### src/rtl/pe_pkg.sv
// pe_pkg: saturation limits and saturating add shared by the PE accumulator.
package pe_pkg;
  localparam int MAX_W = 64;
  typedef logic signed [MAX_W+1:0] wide_t;
  function automatic wide_t max_val(int w, bit s);
    return s ? (wide_t'(1) <<< (w - 1)) - wide_t'(1) : (wide_t'(1) <<< w) - wide_t'(1);
  endfunction
  function automatic wide_t min_val(int w, bit s);
    return s ? -(wide_t'(1) <<< (w - 1)) : '0;
  endfunction
  function automatic wide_t widen(logic [MAX_W-1:0] x, bit s);
    return s ? {{2{x[MAX_W-1]}}, x} : {2'b0, x};
  endfunction
  function automatic logic [MAX_W-1:0] sat_add(logic [MAX_W-1:0] x, logic [MAX_W-1:0] y, int w, bit s);
    wide_t t;
    t = widen(x, s) + widen(y, s);
    return MAX_W'(t > max_val(w, s) ? max_val(w, s) : t < min_val(w, s) ? min_val(w, s) : t);
  endfunction
  function automatic bit sat_hit(logic [MAX_W-1:0] x, logic [MAX_W-1:0] y, int w, bit s);
    wide_t t;
    t = widen(x, s) + widen(y, s);
    return t > max_val(w, s) || t < min_val(w, s);
  endfunction
endpackage

### src/rtl/pe_sat_acc.sv
// pe_sat_acc: saturating frame accumulator with per-frame clamp sticky and result register.
module pe_sat_acc import pe_pkg::*; #(
  parameter int PROD_W = 16,
  parameter int ACC_W  = 32,
  parameter int SIGNED = 1
) (
  input  logic              clk,
  input  logic              rst,
  input  logic              en,
  input  logic              fire,
  input  logic              clr,
  input  logic              last,
  input  logic [PROD_W-1:0] prod,
  output logic [ACC_W-1:0]  c_out,
  output logic              c_vld,
  output logic              c_sat
);
  localparam bit SG = SIGNED != 0;
  logic [ACC_W-1:0] acc, acc_nx;
  logic             sat, sat_nx;
  logic [MAX_W-1:0] prod_x, acc_x;
  // clr starts from zero, so a frame's first pair reports only its own clamp
  always_comb begin
    prod_x = {{(MAX_W-PROD_W){SG && prod[PROD_W-1]}}, prod};
    acc_x  = clr ? '0 : {{(MAX_W-ACC_W){SG && acc[ACC_W-1]}}, acc};
    acc_nx = ACC_W'(sat_add(acc_x, prod_x, ACC_W, SG));
    sat_nx = sat_hit(acc_x, prod_x, ACC_W, SG) | (~clr & sat);
  end
  always_ff @(posedge clk or posedge rst) begin
    if (rst) begin
      acc   <= '0;
      sat   <= 1'b0;
      c_out <= '0;
      c_vld <= 1'b0;
      c_sat <= 1'b0;
    end else if (en) begin
      if (fire) begin
        acc <= acc_nx;
        sat <= sat_nx;
      end
      c_vld <= fire & last;
      if (fire & last) begin
        c_out <= acc_nx;
        c_sat <= sat_nx;
      end
    end
  end
endmodule

### src/rtl/pe_mac_v2.sv
// pe_mac_v2: systolic MAC PE; forwards A east / B south and accumulates framed A*B with saturation.
module pe_mac_v2 import pe_pkg::*; #(
  parameter int DATA_W = 8,
  parameter int ACC_W  = 32,
  parameter int SIGNED = 1
) (
  input  logic              clk,
  input  logic              rst,
  input  logic              en,
  input  logic [DATA_W-1:0] a_in,
  input  logic              a_vld_in,
  input  logic              clr_in,
  input  logic              last_in,
  input  logic [DATA_W-1:0] b_in,
  input  logic              b_vld_in,
  output logic [DATA_W-1:0] a_out,
  output logic              a_vld_out,
  output logic              clr_out,
  output logic              last_out,
  output logic [DATA_W-1:0] b_out,
  output logic              b_vld_out,
  output logic [ACC_W-1:0]  c_out,
  output logic              c_vld,
  output logic              c_sat,
  output logic              err_mis
);
  localparam int PW = 2 * DATA_W;
  if (ACC_W < PW || ACC_W >= MAX_W) begin : g_bad_acc_w
    $error("pe_mac_v2: ACC_W must be >= 2*DATA_W and < %0d", MAX_W);
  end
  logic [DATA_W-1:0] a_s0, b_s0;
  logic              a_vld_s0, b_vld_s0, clr_s0, last_s0, err_r;
  logic              fire_s1, clr_s1, last_s1;
  logic [PW-1:0]     prod_s1, a_x, b_x;
  // operands are widened to the product width so the low PW bits are exact in either mode
  always_comb begin
    a_x = {{DATA_W{SIGNED != 0 && a_s0[DATA_W-1]}}, a_s0};
    b_x = {{DATA_W{SIGNED != 0 && b_s0[DATA_W-1]}}, b_s0};
  end
  always_ff @(posedge clk or posedge rst) begin
    if (rst) begin
      a_s0     <= '0;
      b_s0     <= '0;
      a_vld_s0 <= 1'b0;
      b_vld_s0 <= 1'b0;
      clr_s0   <= 1'b0;
      last_s0  <= 1'b0;
      err_r    <= 1'b0;
      fire_s1  <= 1'b0;
      clr_s1   <= 1'b0;
      last_s1  <= 1'b0;
      prod_s1  <= '0;
    end else if (en) begin
      a_s0     <= a_in;
      b_s0     <= b_in;
      a_vld_s0 <= a_vld_in;
      b_vld_s0 <= b_vld_in;
      clr_s0   <= clr_in;
      last_s0  <= last_in;
      err_r    <= err_r | (a_vld_in != b_vld_in);
      fire_s1  <= a_vld_s0 & b_vld_s0;
      clr_s1   <= clr_s0;
      last_s1  <= last_s0;
      prod_s1  <= a_x * b_x;
    end
  end
  assign a_out     = a_s0;
  assign b_out     = b_s0;
  assign a_vld_out = a_vld_s0;
  assign b_vld_out = b_vld_s0;
  assign clr_out   = clr_s0;
  assign last_out  = last_s0;
  assign err_mis   = err_r;
  pe_sat_acc #(.PROD_W(PW), .ACC_W(ACC_W), .SIGNED(SIGNED)) u_acc (
    .clk   (clk),
    .rst   (rst),
    .en    (en),
    .fire  (fire_s1),
    .clr   (clr_s1),
    .last  (last_s1),
    .prod  (prod_s1),
    .c_out (c_out),
    .c_vld (c_vld),
    .c_sat (c_sat)
  );
endmodule

### config.mk
export PLATFORM = ihp-sg13g2
export DESIGN_NAME = pe_mac_v2
export DESIGN_NICKNAME = d
export VERILOG_FILES = /design/src/rtl/pe_pkg.sv /design/src/rtl/pe_sat_acc.sv /design/src/rtl/pe_mac_v2.sv
export SDC_FILE = /design/constraint.sdc
export NUM_CORES = 1
export LEC_CHECK = 0
export BUFFER_PORTS_ARGS = -buffer_cell sg13g2_buf_2
export CORE_ASPECT_RATIO = 1.75
export CORE_MARGIN = 20
export CORE_UTILIZATION = 53
export DETAILED_ROUTE_END_ITERATION = 6
export GPL_TIMING_DRIVEN = 0
export PLACE_DENSITY = 0.82
export SLEW_MARGIN = 20
export SYNTH_ARGS = -nofsm -noshare
export SYNTH_HDL_FRONTEND = slang
export SYNTH_HIERARCHICAL = 1
export SYNTH_SLANG_ARGS = --single-unit
### constraint.sdc
create_clock -name clk -period 4.55 [get_ports clk]
set_input_delay 0.91 -clock clk [delete_from_list [all_inputs] [get_ports clk]]
set_output_delay 0.91 -clock clk [all_outputs]
set_load 0.01 [all_outputs]
Word-level counts from Yosys, hierarchy flattened
Cells that the tools add are included.

Add/sub/neg operators: 1. $mul: 1. Magnitude comparators: 2. Eq/ne operators: 1. Muxes and demuxes: 3. Bitwise operators: 6. Reductions and logical operators: 3.

Operator list (count): $add A64 B16 Y65 (1); $gt A65 B32 Y1 const B (1); $lt A65 B32 Y1 const B (1); $mux W32 (2); $mux W64 (1); $mul A8 B8 Y16 (1); $reduce_and A2 Y1 (2); $and A1 B1 Y1 (3); $or A1 B1 Y1 (2); $logic_or A1 B1 Y1 (1); $ne A1 B1 Y1 (1); $not A1 Y1 (1).

Bits in registers: 107. Input bits: 23. Output and inout bits: 55. Logic and storage cells: 33.

Logic depth before layout (Yosys ltp)
Gate-level depths: netlist (run 1).

Depth after elaboration: 5. Depth in mapped cells: 21. Mapped depth without buffers: 17.

Hierarchy
Netlist (run 1), hierarchy kept.

Modules (own cells, without submodules): pe_sat_acc (instances 1, cells an instance 777, area an instance 10254.1 µm², sequential area each 3282.2 µm²); pe_mac_v2 (instances 1, cells an instance 733, area an instance 9365.1 µm², sequential area each 1959.6 µm²).

Least setup slack after synthesis (run 1)
OpenSTA, ideal clock, no wires.

Path type: register -> register. From: register a_s0[1], in the netlist a_out[1]. To: register prod_s1[15]. Setup time: 122 ps. Data arrival time: 2618 ps. Required time: 4428 ps. Slack: 1811 ps. Stages on the path, launching flop included: 20. Path buffers: 2. Clock period less this slack: 2739 ps. Path through: dfrbpq_1 > buf_16 > a22oi_1 > or2_1 > a221oi_1 > and2_1 > buf_8 > or3_1 > nand4_1 > xnor2_1 > a21oi_1 > a221oi_1 > a21oi_2 > a221oi_1 > o21ai_1 > a22oi_1 > nand2_1 > a21o_1 > a21oi_2 > o21ai_1.

Longest elaborated chain between the ends: 1.

Ends and longest elaborated chain: from (decl) (RTL line pe_mac_v2.sv:31) `logic [DATA_W-1:0] a_s0, b_s0;`; from (signal assigned) (RTL line pe_mac_v2.sv:54) `a_s0 <= a_in;`; $mul A8 B8 Y16 (RTL line pe_mac_v2.sv:64) `prod_s1 <= a_x * b_x;`; to (signal assigned) (RTL line pe_mac_v2.sv:64); to (decl) (RTL line pe_mac_v2.sv:34) `logic [PW-1:0] prod_s1, a_x, b_x;`.

Every way passes these cells. A chain may end at the register's enable or synchronous reset.

Final worst setup path (run 1)
Same ends and word-level chain as after synthesis.

==> results of run 1 <==
final cells by class:
type | count | share of cell area, %
inverter | 54 | 1.367
timing repair buffer | 187 | 6.837
clock buffer | 17 | 3.423
sequential | 107 | 23.94
multi-input combinational | 1219 | 56.97
clock inverter | 5 | 0.1243
buffer | 130 | 7.342
worst max-delay path: stages, from the launching register on:
cell and delay, ns:
dfrbpq_1 0.24, buf_16 0.11, buf_1 0.20, buf_8 0.14, buf_1 0.19, nand3_1 0.15
and2_1 0.10, a221oi_1 0.18, xor2_1 0.21, xor2_1 0.26, xnor2_1 0.23, a21oi_1 0.11
a221oi_1 0.34, a21oi_2 0.22, a221oi_1 0.32, o21ai_1 0.15, a22oi_1 0.21, nand2_1 0.09
a21o_1 0.14, a21oi_2 0.08, o21ai_1 0.07
worst max path at each step:
stage | startpoint | slack (ns) | end | cells past startpoint
after floorplan | a_out[1] | 1.81 | prod_s1[15] | 19
after detailed placement | a_out[1] | 0.72 | prod_s1[15] | 20
after global routing | a_out[1] | 0.41 | prod_s1[15] | 20
after global placement | b_out[5] | 1.17 | prod_s1[15] | 18
after CTS | a_out[1] | 0.73 | prod_s1[15] | 20
final | a_out[1] | 0.72 | prod_s1[15] | 20
synthesized netlist by cell type (all sizes together) (27+ instances only):
library cell,number,share of area (%)
a21o,42,2.7
a21oi,97,5.1
a221oi,34,2.5
a22oi,45,2.5
and2,44,2.0
buf,130,8.2
dfrbpq,107,27
inv,54,1.5
mux2,37,3.4
nand2,228,8.5
nand3,50,2.3
nor2,109,4.1
nor2b,27,1.3
nor3,38,1.8
o21ai,200,9.2
xnor2,116,8.6
xor2,36,2.7
state kept, by name, indices dropped and copies added (netlist names):
name	flops
fire_s1	1
clr_out	1
clr_s1	1
u_acc/acc	32
u_acc/c_out	32
last_out	1
err_mis	1
u_acc/c_sat	1
prod_s1	16
b_vld_out	1
a_vld_out	1
u_acc/c_vld	1
b_out	8
last_s1	1
a_out	8
u_acc/sat	1
power breakdown:
part           total [µW]  internal [µW]  switching (µW)
sequential           1880           1740             139
clock                 822            530             291
combinational        3250           1320            1920
total                5950           3590            2360
stage by stage:
stage	utilization, %	cell area [µm²]	power [µW]	hold slack (ns)	worst slack (ns)
after global placement	56.19	20320	4876	0.2706	1.168
after detailed placement	58.39	21120	5050	0.2745	0.7197
after CTS	60.54	21890	5893	0.2830	0.7312
after global routing	60.54	21890	6287	0.2943	0.4146
final	60.54	21890	5946	0.2797	0.7161
after floorplan	-	19620	4196	0.2667	1.811
kinds of logic after synthesis:
kind of cell | Yosys count
and+or+nand+nor | 612
AOI/OAI and AO/OA | 418
buffers and inverters | 184
xor gates and xnor gates | 152
DFF | 107
muxes | 37
layer usage:
| metal | GRT usage [%] | share of wire [%] |
|---|---|---|
| Metal3 | 13.99 | 32 |
| Metal5 | 0 | 0.32 |
| Metal2 | 33.55 | 47 |
| Metal4 | 6.183 | 20 |
==> out/summary.md, run 1 <==
The data arrival time at the worst-slack endpoint was 4.02 ns; the count of inserted antenna diode cells was 0. The final layout contains routed wiring with a total length of 51.87 mm. For this run, design rule violations remaining after detail routing come to 0. The die covers 54620 µm². The tools report the clock insertion delay at the later pin of the skew report as 0.30 ns.

Number of port buffers: 77. The most used flip-flop cell after synthesis is dfrbpq_1. The critical path is of the reg -> reg type. The biggest fanout along the worst timing path was 8. The number of clock buffers inserted by TritonCTS was 17. Leading cell type in the layout, fill and taps excluded: nand2_1. The flop and latch count out of synthesis was 107.

The area taken by flip-flops and latches came out at 5242 µm². In this run the critical register-to-register path is captured at prod_s1[15]. Synthesis handed over a netlist of 1510 instances.

The headroom to the max-slew limit is 82.26%, and the tap cell instance count is 0. In this run the critical register-to-register path is launched from a_out[1]. The worst-margin pin slew was 0.4447 ns; the mux contribution to synthesized area was 3.422%.

CTS saw 107 sinks. The wire length per cell was 30.18 µm. Summed over all cells, the static leakage comes to 1.021 µW. The critical path data required time was 4.73 ns; the post-synthesis cell type count was 39.

The longest clock path from root to sink contains 2 buffers. The total congestion overflow after global routing was 0; the area of combinational cells with multiple inputs was 12470 µm². The tools report the number of max-fanout violations in the final report as 1. The worst hold path terminates at u_acc/c_out[21].

For this run, the number of Yosys warnings is 4. The clock-pin slew on the worst setup and hold paths was 0.03 ns; the peak supply drop was 7.076 mV. The startpoint of the worst hold path was u_acc/c_out[21].

Setup violations remaining at the end of the flow were counted as 0. The count of nets left with antenna violations once routing finished came out at 0. The tools report the number of antenna violations at the first check in global routing as 0. Once placement completed, the tool counted placed cells totaling 1697. The first routing iteration left 1131 violations. The H-tree was split into 4 levels. The flow ran to the end, but the final reports show violations. Summing the areas of all xor and xnor instances in the mapped netlist gives 11.25% of the synthesized area. Entering global routing, the biggest net connects 17 pins. The final critical path takes up 84.26% of the cycle. Summing the areas of all compound-gate instances in the mapped netlist gives 22.09% of the synthesized area. After routing, the total negative slack on setup checks comes to 0 ns. The tools report the final estimated routing congestion in global placement as 0.6104. TritonCTS built the clock tree. Synthesis-to-finish area growth: 11.59%. The synthesized netlist occupies a cell area of 19620 µm².

Detailed placement ended at an HPWL of 42.78 mm. The logs give 10850 for the via count of the first global-routing pass and 12160 for the total vias in the final route. The post-route non-filler standard cell count was 1719.

The worst reg-to-reg path cell count is 20, and the post-cts resize count is 0. The checks that failed: fanout limit. Based on the critical path, the design can be clocked at up to 0.2608 GHz. The worst setup path is launched from a flip-flop.

The floorplan core area was 36160 µm²; the width of the chip was 185.4 µm. The first-pass GRT wire length is 77.56 mm, and the synthesized area per cell is 12.99 µm². For the number of fill cells, the log shows 1988. The synthesized netlist net count is 1533, and the number of ports placed on the die boundary is 78.

The CTS root buffer was buf_8. The tools report the final hold violation count as 0. After detailed routing, the Metal4 layer carries 10.47 mm of wire. Setup repair after global routing left no endpoint under its margin. The die is 294.5 µm tall. The number of violations of the max-capacitance limit came out at 0. Setup slack on the worst reg-to-reg path comes out at 0.72 ns. The simple-gate share of the synthesized area is 26.80%. The layout net count came out at 1739. In the layout the commonest cells are 222 x nand2_1, 200 x o21ai_1, 172 x buf_1.

The first detailed-routing pass took 5 iterations. Maximum clock skew at final layout: 0.01106 ns. In the routed layout, each cell is associated on average with a via count of 7.074. Buffers added to address setup during post-CTS repair amount to 0. Worst hold path class: reg -> reg. The initial utilization of the core area, before any placement, comes to 54.25%. The worst hold path cell count is 2.

The run gives 66 as the number of placement rows. The shortest period the worst path allows is 3.834 ns. The worst setup path is captured at a flip-flop.

The amount of wire on Metal3 after detailed routing came out at 16.63 mm. Dividing total power by cell area gives a power density of 271.6 nW/µm². The max-slew violation count came out at 0. The main combinational cell family by area after synthesis was simple AND/OR/NAND/NOR gates. The fraction of layout instances using a drive strength above 1 works out to 12.16%. The logs give 26.72% for the sequential element share of the synthesized area and 0 for the count of hold-fix buffers inserted at cts. The global-route usage over all layers is 12.70%, and the sum of routed wire segments on Metal2 is 24.60 mm.
(Power assumes the default switching activity.)
==> run 2: changes to the inputs <==
- clock period: 4.55 -> 3.85 ns (I/O delays scaled with it)
==> out/summary.md, run 2 (same netlist as run 1, synthesis figures left out) <==
The run finished, with violations left. The final reports fail on fanout limit. After layout, the worst path uses 92.84% of the clock period.

For this run, the total global-route usage over all layers was measured as 12.70%. In the final layout, the registers with the most flip-flops are u_acc/acc (32), u_acc/c_out (32), prod_s1 (16). The tool flagged a number of max-cap violations equal to 0. The critical path data required time is 4.03 ns, and the max-slew violation count is 0. The number of buffer and inverter instances along the worst setup path is 6, and the maximum clock insertion buffer count is 2. The setup check on the worst reg-to-reg path leaves a slack of 0.28 ns. The worst hold path begins at u_acc/c_out[21]. The repair_antennas step left the layout with diodes totalling 0.

The total die area was 54620 µm². The path class of the tightest hold or removal check is reg -> reg. Setup repair after global routing left no endpoint under its margin. Summed over all layers, the global routing overflow is 0. The most critical setup path has its startpoint at a_out[1]. Traced cell by cell, the critical path runs through buf_16 -> buf_1 -> buf_8 -> buf_1 -> nand3_1 -> and2_1 -> a221oi_1 -> xor2_1 -> xor2_1 -> xnor2_1 -> a21oi_1 -> a221oi_1 -> buf_2 -> a21oi_2 -> a221oi_1 -> buf_2 -> o21ai_1 -> a22oi_1 -> nand2_1 -> a21o_1 -> a21oi_2 -> o21ai_1. The number of clock buffers inserted by TritonCTS came out at 17.

Type of element capturing the critical path: a flip-flop. Counting instances, the worst hold path has a depth of 2. The final hold violation count was 0; the final count of negative-setup-slack endpoints was 0. Pin placement for this block handled 78 I/O pins. The logs give 0 for the number of antenna violations at the first check in global routing and 0.30 ns for the clock insertion delay at the later pin of the skew report. The sum of negative setup slack was 0 ns; the mean number of vias per cell was 7.090. Detailed-routing iteration count for the pre-antenna-repair pass: 5. The top cell types in the final layout, fill and taps aside, are 222 x nand2_1, 200 x o21ai_1, 174 x buf_1. At the pin with the least slew margin, the transition time is 0.4573 ns. After detailed routing, the average wire length per cell comes to 30.18 µm. Clock-pin slew was measured on the worst setup and hold paths at 0.03 ns. After layout, the worst setup slack is 0.2755 ns. Combinational logic burns 54.7% of the power.

The logs give 31.5% for the relative contribution of sequential cells to total power and 0 for the post-cts resize count. The design internal power is 4249 µW. CTS H-tree depth: 4. TritonCTS built the clock tree. In this run the critical register-to-register path is launched from a_out[1]. The cell type of the slowest stage on the worst timing path is xor2_1. The floorplan core area was 36160 µm²; the largest net degree at the start of global routing was 17. The tap cell instance count is 0.

At the placement stage, the worst setup path has a slack of 0.01965 ns. In this design, the largest share of critical-path delay is due to compound AO/OA/AOI/OAI gates. Net switching is 39.65% of the power.

Clock tree synthesis found a total of 107 sinks. Measured against its own limit, the worst slew margin works out to 81.76%. Counting I/O delays and the setup requirement, the final critical path takes 3.574 ns. The critical path start-end classification was reg -> reg. For this run, the slowest stage of the critical path takes 0.26 ns. The final layout contains 1744 nets.

In this run the power density over the cells is 320.9 nW/µm². The fraction of layout instances using a drive strength above 1 is 12.30%. The endpoint identified for the worst register-to-register timing path is prod_s1[15]. The leading cell type in the layout, fill and taps excluded is nand2_1.

The first routing iteration left 1132 violations. The height of the chip was 294.5 µm. The tools report the peak supply drop as 8.362 mV. For this run, design rule violations remaining after detail routing come to 0. The total setup buffers inserted after CTS was 0. Post-detailed-route count of antenna-violating nets: 0. The floorplan step set the die width to 185.4 µm.

The clock network fraction of total power was 13.8%; the maximum clock skew at final layout was 0.009920 ns. STA puts the critical path data arrival time at 3.76 ns. The worst slack on hold paths was 0.2798 ns. The count of hold-fix buffers inserted at cts was 0.

The worst setup path is launched from a flip-flop. The tools report the total vias in the final route as 12220. The run gives 10850 as the via count of the first global-routing pass.

The final estimated routing congestion in global placement is 0.6104. Static timing analysis puts the maximum clock frequency at 0.2798 GHz. Of all nets on the critical path, the largest fanout is 8. The cell with the most instances on the worst path was a221oi_1. Once layout is complete, the cells apart from fillers number 1724. The first global-routing pass estimated 77.56 mm of wire.

Destination of the worst hold path: u_acc/c_out[21]. Synthesis-to-finish area growth: 11.83%. Effective utilization at floorplan: 54.25%.

In this run the clock root is driven by a buf_8. Detailed placement finished with a half-perimeter wire length of 42.78 mm. The critical path crosses 22 cells after its start point. Number of placement rows: 66. The net switching power came out at 2792 µW. The number of cells on the worst reg-to-reg path is 22.

The static leakage power is 1.019 µW. The number of max-fanout violations in the final report is 1. After detailed routing, the total wire length is 52.03 mm. The run gives 1697 as the cell count after placement. The number of port buffers came out at 77.
run 2: changes by cell type in the layout (fill, tap and decap cells not counted), sizes merged:
cell  before  now
buf      334  339
run 2: how the worst max path moves through the flow:
stage	endpoint	slack (ns)
after floorplan	prod_s1[15]	1.11
after global placement	prod_s1[15]	0.47
after detailed placement	prod_s1[15]	0.02
after CTS	prod_s1[15]	0.03
after global routing	prod_s1[15]	0.03
final	prod_s1[15]	0.28
run 2: layout make-up:
type	instances	area, µm²
Buffer	130	1608
Clock inverter	5	27.22
Sequential cell	107	5242
Fill cell	1986	14220
Timing Repair Buffer	192	1544
Inverter	54	299.4
Clock buffer	17	749.3
Multi-Input combinational cell	1219	12470
run 2: layer usage:
metal,track usage [%],up-vias,wire [µm]
Metal2,33.55,5477,24560
Metal3,13.99,1000,16640
Metal5,0,-,238
Metal1,-,5711,-
Metal4,6.183,36,10600
run 2: worst min-delay path, stage by stage (launching register included):
cell	delay, ns
dfrbpq_1	0.18
nand2_1	0.03
o21ai_1	0.04
run 2: power by group through the flow:
stage               registers, µW  clock network [µW]  logic [µW]
global placement             2220                   0        3540
CTS                          2220                 982        3760
floorplan                    2220                   0        2740
finish                       2220                 972        3850
global route                 2250                1030        4160
detailed placement           2230                   0        3730
run 2: through the flow:
stage | cell area [µm²] | utilization (%) | total power, µW
2_1_floorplan | 19620 | - | 4959
3_3_place_gp | 20320 | 56.19 | 5762
3_5_place_dp | 21120 | 58.39 | 5968
4_1_cts | 21890 | 60.54 | 6964
5_1_grt | 21940 | 60.67 | 7439
6_report | 21940 | 60.67 | 7042
==> run 3: changes to the inputs <==
- CORE_UTILIZATION: 53 -> 30
- PLACE_DENSITY: 0.82 -> 0.56
==> out/summary.md, run 3 (same netlist as run 1, synthesis figures left out) <==
The tools report the area taken by flip-flops and latches as 5242 µm². 0 antenna diodes ended up in the layout. During tapcell insertion the tool placed 0 well taps. Global routing finished with a remaining overflow of 0. The run finished, with violations left. The library cell used most frequently in the layout, excluding fill and tap cells, is nand2_1. The worst hold path passes through 2 cells.

Dividing total power by cell area gives a power density of 320.3 nW/µm². The worst hold path class was reg -> reg. The run gives 83.18% as the headroom to the max-slew limit. The utilization after layout was 34.19%. The internal power of the cells totals 4265 µW.

Peak supply drop: 4.838 mV. Setup violations remaining at the end of the flow were counted as 0. The worst setup path is of the reg -> reg kind. The clock-pin slew on the worst setup and hold paths came out at 0.03 ns. The longest clock path from root to sink contains 2 buffers. Timing would allow up to 0.2870 GHz. The shortest period the worst path allows came out at 3.484 ns.

In this run the number of H-tree levels came out at 4. The slowest stage of the critical path belongs to the cell xor2_1. The startpoint identified for the worst hold timing path is u_acc/c_out[19]. The worst-margin pin slew is 0.4217 ns. For the detailed-routing iteration count for the pre-antenna-repair pass, the log shows 5. Max-cap violations in this run came to 0. The tools report the number of placement rows as 88. The tools report the CTS root buffer as buf_16. Detailed routing inserted a total of 11760 vias.

The top cell types in the final layout, fill and taps aside, are 222 x nand2_1, 200 x o21ai_1, 171 x buf_1. At the end of routability-driven placement, the weighted congestion stood at 0.5018. For the final routed database, the setup TNS stands at 0 ns.

The area growth from synthesis to layout is 11.86%. The die is 378.3 µm tall. The count of hold-fix buffers inserted at cts was 0; the wire length per cell was 31.82 µm. The number of max-fanout violations in the final report was 1; the violation count after the first detailed-route iteration was 1145. The later pin in the worst-skew pair is clocked with a latency of 0.23 ns. The first global-routing pass estimated 81.54 mm of wire.

Walking the worst path, the cells encountered are buf_8 -> buf_1 -> buf_4 -> buf_1 -> nand4_1 -> o21ai_1 -> xor2_1 -> a221oi_1 -> a21oi_1 -> nand4_1 -> xnor2_1 -> a21oi_1 -> a221oi_1 -> buf_2 -> a21oi_2 -> a221oi_1 -> buf_2 -> o21ai_1 -> a22oi_1 -> nand2_1 -> a21o_1 -> a21oi_2 -> o21ai_1. Startpoint type of the worst setup path: a flip-flop. In the final layout, the multi-input gates occupy 12480 µm².

The number of antenna violations at the first check in global routing was 0. Data on the critical path is required at its endpoint by 3.96 ns. In the final layout, the registers with the most flip-flops are u_acc/acc (32), u_acc/c_out (32), prod_s1 (16). In the routed layout, each cell is associated on average with a via count of 6.836. In this run the remaining antenna-violating nets after routing total 0. The clock arrives with 0.01070 ns of skew. The setup check on the worst reg-to-reg path leaves a slack of 0.37 ns. The filler cells instantiated in the layout total 4395.

78 I/O pins were placed. Data arrival time at the worst-slack endpoint: 3.59 ns. The static leakage power was 2.723 µW; the clock network fraction of total power was 14.5%.

The logs give 2761 µW for the net switching power and 0.3658 ns for the smallest setup slack after layout. The die covers 88270 µm². The reg-to-reg startpoint was b_out[3]. Timing analysis after detailed placement gives a worst setup slack of 0.1093 ns. The width of the chip was 233.3 µm. Part of the total power dissipated in combinational logic: 54.0%.

The final hold violation count was 0; the max-slew violation count was 0. TritonCTS built the clock tree. The run gives 17 as the largest net degree at the start of global routing. The switching power as a share of total power was 39.28%; the DRC violation count after routing was 0. The destination of the worst hold path was u_acc/c_out[19]. The layout net count is 1741, and the biggest cell delay along the critical path is 0.25 ns. The final layout contains routed wiring with a total length of 54.75 mm. The tools report the floorplan core area as 64190 µm². Setup repair after global routing left no endpoint under its margin. The number of clock sinks was 107. The worst register-to-register path ends at prod_s1[15]. The worst reg-to-reg path cell count was 23; the biggest fanout along the worst timing path was 8.

Fraction of layout instances using a drive strength above 1: 12.38%. Detailed placement ended at an HPWL of 45.83 mm. The via count of the first global-routing pass was 11020. The number of clock buffers inserted by TritonCTS is 17. Type of element capturing the critical path: a flip-flop. In the finished design, the share of the clock period the worst path needs comes to 90.50%. Global routing used 8.188% of the available tracks across all layers.

The initial utilization of the core area, before any placement, comes to 30.57%. The checks that failed: fanout limit. Buffers placed on the I/O ports in this run total 77. Per report_power, the sequential group accounts for 31.5% of the total.
## run 3: cell types whose count changed in the layout (fill, tap and decap cells not counted), sizes merged
| cell | delta |
|---|---|
| buf | -3 |
## run 3: layout make-up
| cell class | instances | share of cell area (%) |
|---|---|---|
| plain buffers | 130 | 7.325 |
| repair buffers | 189 | 6.936 |
| clock inverters | 5 | 0.1240 |
| clock buffers | 17 | 3.514 |
| multi-input cells | 1219 | 56.85 |
| flip-flops and latches | 107 | 23.88 |
| inverters | 54 | 1.364 |
## run 3: worst max-delay path, delay by kind of cell, from the launching register on
family                 cells  cell delay (ns)
AND/OR/NAND/NOR            3             0.36
flip-flops                 1             0.23
AO/OA/AOI/OAI             12             1.37
buffers and inverters      6             0.92
XOR/XNOR                   2             0.46
## run 3: per-layer routing
metal | GRT usage [%] | wire (µm) | up-vias
Metal1 | - | - | 5724
Metal2 | 22.16 | 28130 | 5379
Metal3 | 10.17 | 19250 | 652
Metal4 | 1.982 | 7351 | 9
Metal5 | 0 | 26 | -
## run 3: power groups by stage
| stage | logic (µW) | registers, µW | clock network [µW] |
|---|---|---|---|
| after floorplan | 2740 | 2220 | 0 |
| after global placement | 3600 | 2230 | 0 |
| after detailed placement | 3770 | 2230 | 0 |
| after CTS | 3780 | 2220 | 1040 |
| after global routing | 4180 | 2260 | 1080 |
| final | 3790 | 2220 | 1020 |
## run 3: timing repair
action,4_1_cts,5_1_grt
resized for setup,0,1
endpoints found under the hold margin,0,0
endpoints found under the setup margin,0,3
setup buffers,0,4
## run 3: worst max path at each step
stage	slack, ns	from	to
detailed placement	0.11	a_out[2]	prod_s1[15]
floorplan	1.11	a_out[1]	prod_s1[15]
finish	0.37	b_out[3]	prod_s1[15]
CTS	0.07	a_out[2]	prod_s1[15]
global placement	0.50	b_out[5]	prod_s1[15]
global route	0.05	b_out[3]	prod_s1[15]
## run 3: metrics by stage
step                      cell area, µm²  cells  hold slack [ns]  power [µW]
after floorplan                    19620   1510           0.2667        4959
after global placement             20320   1587           0.2728        5833
after detailed placement           21100   1695           0.2757        6000
after CTS                          21900   1717           0.2837        7042
after global routing               21950   1721           0.2936        7514
final                              21950   1721           0.2801        7029
